## src/rtl/spi_mem_pkg.sv

```systemverilog
// Shared types and constants for the SPI memory responder.
// States, opcodes and address-phase length.
package spi_mem_pkg;

    typedef enum logic [2:0] {
        IDLE,
        CMD,
        ADDR,
        RD_DATA,
        WR_DATA,
        IGNORE
    } state_t;

    localparam logic [7:0] OP_READ  = 8'h03;
    localparam logic [7:0] OP_WRITE = 8'h02;

    localparam int ADDR_PHASE_BITS = 24;

endpackage

```

## src/rtl/spi_pin_sync.sv

```systemverilog
// Synchronizes the SPI pins into clk and produces one-clk
// edge pulses for sclk and cs_n.
module spi_pin_sync #(
    parameter int STAGES = 2
) (
    input  logic clk,
    input  logic rst,
    input  logic sclk,
    input  logic cs_n,
    input  logic mosi,
    output logic sclk_rise,
    output logic sclk_fall,
    output logic cs_fall,
    output logic cs_rise,
    output logic cs_active,
    output logic mosi_s
);

    logic [STAGES-1:0] sclk_q;
    logic [STAGES-1:0] cs_q;
    logic [STAGES-1:0] mosi_q;
    logic              sclk_p;
    logic              cs_p;

    always_ff @(posedge clk) begin
        if (rst) begin
            sclk_q <= '0;
            cs_q   <= '1;
            mosi_q <= '0;
            sclk_p <= 1'b0;
            cs_p   <= 1'b1;
        end else begin
            sclk_q <= {sclk_q[STAGES-2:0], sclk};
            cs_q   <= {cs_q[STAGES-2:0], cs_n};
            mosi_q <= {mosi_q[STAGES-2:0], mosi};
            sclk_p <= sclk_q[STAGES-1];
            cs_p   <= cs_q[STAGES-1];
        end
    end

    // mosi has the same depth as sclk, so it is stable at the rise pulse
    assign mosi_s    = mosi_q[STAGES-1];
    assign cs_active = ~cs_q[STAGES-1];
    assign sclk_rise =  sclk_q[STAGES-1] & ~sclk_p;
    assign sclk_fall = ~sclk_q[STAGES-1] &  sclk_p;
    assign cs_fall   = ~cs_q[STAGES-1] &  cs_p;
    assign cs_rise   =  cs_q[STAGES-1] & ~cs_p;

endmodule

```

## src/rtl/spi_mem_responder.sv

```systemverilog
// SPI mode-0 target fronting a byte-wide synchronous memory.
// Supports READ 0x03 / WRITE 0x02 with 24-bit address bursts.
module spi_mem_responder
    import spi_mem_pkg::*;
#(
    parameter int ADDR_BITS   = 16,
    parameter int SYNC_STAGES = 2
) (
    input  logic                 clk,
    input  logic                 rst,
    input  logic                 sclk,
    input  logic                 cs_n,
    input  logic                 mosi,
    output logic                 miso,
    output logic                 miso_oe,
    output logic [ADDR_BITS-1:0] mem_addr,
    output logic                 mem_re,
    input  logic [7:0]           mem_rdata,
    output logic                 mem_we,
    output logic [7:0]           mem_wdata,
    output logic                 busy,
    output logic                 bad_cmd
);

    logic sclk_rise, sclk_fall;
    logic cs_fall, cs_rise;
    logic cs_active, mosi_s;
    logic rise, fall;

    spi_pin_sync #(
        .STAGES (SYNC_STAGES)
    ) u_sync (
        .clk       (clk),
        .rst       (rst),
        .sclk      (sclk),
        .cs_n      (cs_n),
        .mosi      (mosi),
        .sclk_rise (sclk_rise),
        .sclk_fall (sclk_fall),
        .cs_fall   (cs_fall),
        .cs_rise   (cs_rise),
        .cs_active (cs_active),
        .mosi_s    (mosi_s)
    );

    assign rise = sclk_rise & cs_active;
    assign fall = sclk_fall & cs_active;

    state_t               state, state_d;
    logic [4:0]           bit_cnt, bit_cnt_d;
    logic [23:0]          rx, rx_d, rx_nx;
    logic [7:0]           tx, tx_d;
    logic                 is_rd, is_rd_d;
    logic                 ld;
    logic                 inc, inc_d;
    logic                 miso_d, oe_d;
    logic                 re_d, we_d, bad_d;
    logic [ADDR_BITS-1:0] addr_d;
    logic [7:0]           wdata_d;

    assign rx_nx = {rx[22:0], mosi_s};
    assign busy  = (state != IDLE);

    always_ff @(posedge clk) begin
        if (rst) begin
            state     <= IDLE;
            bit_cnt   <= '0;
            rx        <= '0;
            tx        <= '0;
            is_rd     <= 1'b0;
            ld        <= 1'b0;
            inc       <= 1'b0;
            miso      <= 1'b0;
            miso_oe   <= 1'b0;
            mem_addr  <= '0;
            mem_re    <= 1'b0;
            mem_we    <= 1'b0;
            mem_wdata <= '0;
            bad_cmd   <= 1'b0;
        end else begin
            state     <= state_d;
            bit_cnt   <= bit_cnt_d;
            rx        <= rx_d;
            tx        <= tx_d;
            is_rd     <= is_rd_d;
            ld        <= mem_re;
            inc       <= inc_d;
            miso      <= miso_d;
            miso_oe   <= oe_d;
            mem_addr  <= addr_d;
            mem_re    <= re_d;
            mem_we    <= we_d;
            mem_wdata <= wdata_d;
            bad_cmd   <= bad_d;
        end
    end

    always_comb begin
        state_d   = state;
        bit_cnt_d = bit_cnt;
        rx_d      = rx;
        tx_d      = tx;
        is_rd_d   = is_rd;
        inc_d     = 1'b0;
        miso_d    = miso;
        oe_d      = miso_oe;
        addr_d    = mem_addr;
        re_d      = 1'b0;
        we_d      = 1'b0;
        wdata_d   = mem_wdata;
        bad_d     = bad_cmd;

        // read data arrives one clk after the strobe
        if (ld) tx_d = mem_rdata;
        if (inc) addr_d = mem_addr + ADDR_BITS'(1);

        if (cs_rise) begin
            state_d   = IDLE;
            bit_cnt_d = '0;
            miso_d    = 1'b0;
            oe_d      = 1'b0;
        end else begin
            unique case (state)
                IDLE: begin
                    if (cs_fall) begin
                        state_d   = CMD;
                        bit_cnt_d = '0;
                        oe_d      = 1'b1;
                    end
                end
                CMD: begin
                    if (rise) begin
                        rx_d      = rx_nx;
                        bit_cnt_d = bit_cnt + 5'd1;
                        if (bit_cnt == 5'd7) begin
                            bit_cnt_d = '0;
                            unique case (1'b1)
                                (rx_nx[7:0] == OP_READ): begin
                                    state_d = ADDR;
                                    is_rd_d = 1'b1;
                                end
                                (rx_nx[7:0] == OP_WRITE): begin
                                    state_d = ADDR;
                                    is_rd_d = 1'b0;
                                end
                                default: begin
                                    state_d = IGNORE;
                                    bad_d   = 1'b1;
                                end
                            endcase
                        end
                    end
                end
                ADDR: begin
                    if (rise) begin
                        rx_d      = rx_nx;
                        bit_cnt_d = bit_cnt + 5'd1;
                        if (bit_cnt == 5'(ADDR_PHASE_BITS - 1)) begin
                            bit_cnt_d = '0;
                            addr_d    = rx_nx[ADDR_BITS-1:0];
                            if (is_rd) begin
                                re_d    = 1'b1;
                                state_d = RD_DATA;
                            end else begin
                                state_d = WR_DATA;
                            end
                        end
                    end
                end
                RD_DATA: begin
                    if (fall) begin
                        miso_d = tx[7];
                        tx_d   = {tx[6:0], 1'b0};
                    end else if (rise) begin
                        bit_cnt_d = bit_cnt + 5'd1;
                        if (bit_cnt == 5'd7) begin
                            bit_cnt_d = '0;
                            addr_d    = mem_addr + ADDR_BITS'(1);
                            re_d      = 1'b1;
                        end
                    end
                end
                WR_DATA: begin
                    if (rise) begin
                        rx_d      = rx_nx;
                        bit_cnt_d = bit_cnt + 5'd1;
                        if (bit_cnt == 5'd7) begin
                            bit_cnt_d = '0;
                            wdata_d   = rx_nx[7:0];
                            we_d      = 1'b1;
                            inc_d     = 1'b1;
                        end
                    end
                end
                IGNORE: begin
                    miso_d = 1'b0;
                end
                default: begin
                    state_d = IDLE;
                end
            endcase
        end
    end

endmodule

```

## config.mk

```make
export PLATFORM = ihp-sg13g2
export DESIGN_NAME = spi_mem_responder
export DESIGN_NICKNAME = d
export VERILOG_FILES = /design/src/rtl/spi_mem_pkg.sv /design/src/rtl/spi_pin_sync.sv /design/src/rtl/spi_mem_responder.sv
export SDC_FILE = /design/constraint.sdc
export NUM_CORES = 1
export LEC_CHECK = 0
export BUFFER_PORTS_ARGS = -buffer_cell sg13g2_buf_4
export CELL_PAD_IN_SITES_DETAIL_PLACEMENT = 0
export CELL_PAD_IN_SITES_GLOBAL_PLACEMENT = 1
export CORE_UTILIZATION = 48
export CTS_BUF_LIST = sg13g2_buf_8
export CTS_CLUSTER_SIZE = 5
export DETAILED_ROUTE_END_ITERATION = 12
export PLACE_DENSITY = 0.83
export SYNTH_ARGS = -nofsm -noshare
export SYNTH_HDL_FRONTEND = slang
export SYNTH_SLANG_ARGS = --single-unit
```

## constraint.sdc

```tcl
create_clock -name clk -period 1.7 [get_ports clk]
set_clock_uncertainty 0.2 [all_clocks]
set_input_delay 0.17 -clock clk [delete_from_list [all_inputs] [get_ports clk]]
set_output_delay 0.17 -clock clk [all_outputs]
set_load 0.02 [all_outputs]
```

==> flow_summary_export.csv <==
group,metric,value,unit
outcome,status,"finished, violations left",
outcome,violations,"max-fanout violations",
synth,syn_avg_cell_area,16.4,um^2
power,p_clk_share,32.7,%
routing,wl_metal2,6.67,mm
layout,mostFrequentLayoutCells,"70 x dfrbpq_1, 70 x tiehi, 54 x a21oi_1",
power,powerDensity,430,nW/um^2
worst_setup_path,slowest_delay,0.25,ns
floorplan,die_h,152,um
placed_design,place_congestion,0.483,
clocking,cts_max_level,4,
worst_setup_path,cp-end-kind,"flop",
clocking,cts_buffer_depth,2,
floorplan,coreArea,13300,um^2
grt,grt_start_max_net_pins,17,
timing,period_needed,1.60,ns
clocking,clk_pin_slew,0.03,ns
timing,rsz0062_at_grt,"false",
placed_design,io_buffers,42,
grt,antenna_found_initial,0,
layout,antenna_cells,0,
timing,fmax,627,MHz
layout,regArea,3430,um^2
layout,layout-drive-gt1-share,13.1,%
routing,initialDrtViolationCount,186,
worst_setup_path,start_kind,"flop",
routing,wl_per_cell,21.0,um
clocking,cts_made_buffers,17,
worst_setup_path,path_max_fanout,7,
synth,synth_seq_cells,70,
grt,first_global_vias,3151,
worst_setup_path,path_delay_family,"simple AND/OR/NAND/NOR gates",
floorplan,design.portCount,43,
min_path,holdCritPathClass,"input pin to flop",
routing,wl_metal4,148,um
worst_setup_path,critical_path_required,1.60,ns
synth,ys_warn_count,1,
timing,drv_fanout,1,
layout,fin_util,64.1,%
power,p_seq_share,61.9,%
synth,ys_seq_area_share,51.8,%
power,power.switching,0.000580,W
power,internal_power,0.00308,W
timing,worst_slew_pin_slew,0.312,ns
routing,viasPerCell,5.34,
worst_setup_path,critPathKind,"flop to flop",
power,power.share.combinational,5.5,%
timing,setup_viol,0,
synth,synthCells,404,
layout,syn2layout_area_growth,28.4,%
clocking,cts_sinks,70,
worst_setup_path,slowest_stage,"or4_2",
timing,tns,0,ns
synth,synth_cell_type_count,31,
timing,hold_violations,0,
layout,multi_input_area,2940,um^2
worst_setup_path,arrival,1.49,ns
clocking,cts_root_buf,"buf_8",
clocking,worst_skew_pair.late_latency,0.22,ns
routing,ant_nets,0,
layout,fillers,710,
timing,maxSlewHeadroom,87.5,%
floorplan,taps,0,
power,power.leakage,341,nW
routing,via_count,3064,
grt,grt_pass1_wl,19.4,mm
timing,fin_crit_sh,93.9,%
clocking,cts_tree,"built",
floorplan,start_util,49.9,%
job,cap_violations,0,
routing,firstDrtPassIters,4,
timing,finalMaxSlewViolations,0,
worst_setup_path,path_cells,"nand3_1 -> buf_1 -> or4_2 -> nor3_2 -> buf_8 -> o21ai_1 -> xor2_1 -> a21oi_1",
grt,grt_overflow,0,
floorplan,fp-row-count,30,
routing,routed-wl-metal3,5.23,mm
worst_setup_path,critPathBufInv,2,
floorplan,fp.dieW,152,um
routing,routed_wl,12.0,mm
placed_design,dp_hpwl,9.29,mm
routing,drcViolationCount,0,
power,p_sw_share,15.9,%
layout,nets,579,
grt,globalRouteTotalUtil,7.28,%
floorplan,dieArea,23300,um^2
power,peakVddDrop,0.0137,V
synth,syn-cell-area,6630,um^2
## worst reg2reg max path, stage by stage (launching register included)
cell,delay [ns]
dfrbpq_1,0.22
nand3_1,0.11
buf_1,0.09
or4_2,0.25
nor3_2,0.20
buf_8,0.14
o21ai_1,0.07
xor2_1,0.11
a21oi_1,0.08
## registers in the layout, summed over array words and instances (netlist names)
| signal | cells |
|---|---|
| inc | 1 |
| mem_re | 1 |
| tx | 8 |
| is_rd | 1 |
| mem_addr | 16 |
| bad_cmd | 1 |
| ld | 1 |
| u_sync.sclk_p | 1 |
| rx | 15 |
| mem_wdata | 8 |
| state | 3 |
| u_sync.mosi_q | 2 |
| miso_oe | 1 |
| u_sync.sclk_q | 2 |
| miso | 1 |
| u_sync.cs_p | 1 |
| u_sync.cs_q | 2 |
| bit_cnt | 5 |
## cell families (layout without fill, tap and decap cells)
family	after synthesis	after routing	synth area share, %
mux	17	17	4.66
xor+xnor	7	7	1.53
simple gates	180	180	24.5
other cells	1	70	0.110
compound gates	96	96	13.6
buf+inv	33	134	3.86
flops	70	70	51.8
## synthesized netlist by cell type, drive strengths merged
cell     n  area, um^2
nand2   35         254
xnor2    2        29.0
a22oi    7        75.9
a21oi   54         490
nor2b   21         191
nand3    9        81.6
a221oi   3        43.5
nor3    15         143
buf     20         185
o21ai   32         290
mux2    17         308
or2      8        74.4
and4     1        14.5
nor4     8         120
and3     6        76.2
tiehi    1        7.26
or3      2        25.4
nand4    5        54.4
and2    23         209
dfrbpq  70        3430
nand2b   8        72.6
nor2    35         254
nand3b   3        38.1
or4      1        16.3
xor2     5        72.6
inv     13        70.8
## area by class of cell
class | instances | share of cell area (%)
Clock inverter | 10 | 0.640
Timing Repair Buffer | 94 | 13.0
Sequential cell | 70 | 40.3
Clock buffer | 17 | 4.71
Inverter | 13 | 0.832
Tie cell | 70 | 5.97
Multi-Input combinational cell | 300 | 34.5
## routing by layer
layer   track usage, %  share of wire [%]
Metal2            18.3                 55
Metal3            11.6                 43
Metal4               0                1.2
Metal5               0                  0
## worst paths after layout
path / slack [ns] / depth (start not counted) / startpoint / endpoint
worst max-delay path: 0.10 / 8 / bit_cnt[1] / mem_addr[8]
worst min-delay path: 0.01 / 5 / mem_rdata[7] / tx[7]
worst max register to register: 0.10 / 8 / bit_cnt[1] / mem_addr[8]
worst min register to register: 0.06 / 1 / u_sync.mosi_q[0] / u_sync.mosi_q[1]
## what timing repair did
action                                  in CTS  in global routing
endpoints found under the hold margin        8                  0
resized for setup                            0                  4
endpoints found under the setup margin       0                 20
setup buffers                                0                  1
hold buffers                                10                  0
## metrics by stage
step                      worst slack [ns]  area, um^2  total power, W  hold WS (ns)  instances
after floorplan                      0.161        7130         0.00240        0.0464        473
after global placement               0.158        7870         0.00246        0.0492        536
after detailed placement             0.121        7870         0.00246        0.0495        536
after CTS                            0.104        8490         0.00368       0.00139        573
after global routing                0.0184        8510         0.00377       0.00470        574
final                                0.104        8510         0.00366        0.0129        574
## power by group through the flow
| stage | logic (W) | clock network, W | registers [W] |
|---|---|---|---|
| final | 0.000200 | 0.00120 | 0.00226 |
| after global routing | 0.000222 | 0.00129 | 0.00226 |
| after CTS | 0.000196 | 0.00122 | 0.00226 |
| after detailed placement | 0.000181 | 0 | 0.00228 |
| after global placement | 0.000179 | 0 | 0.00228 |
| after floorplan | 0.000129 | 0 | 0.00228 |
Power figures use the tool's default switching activity.
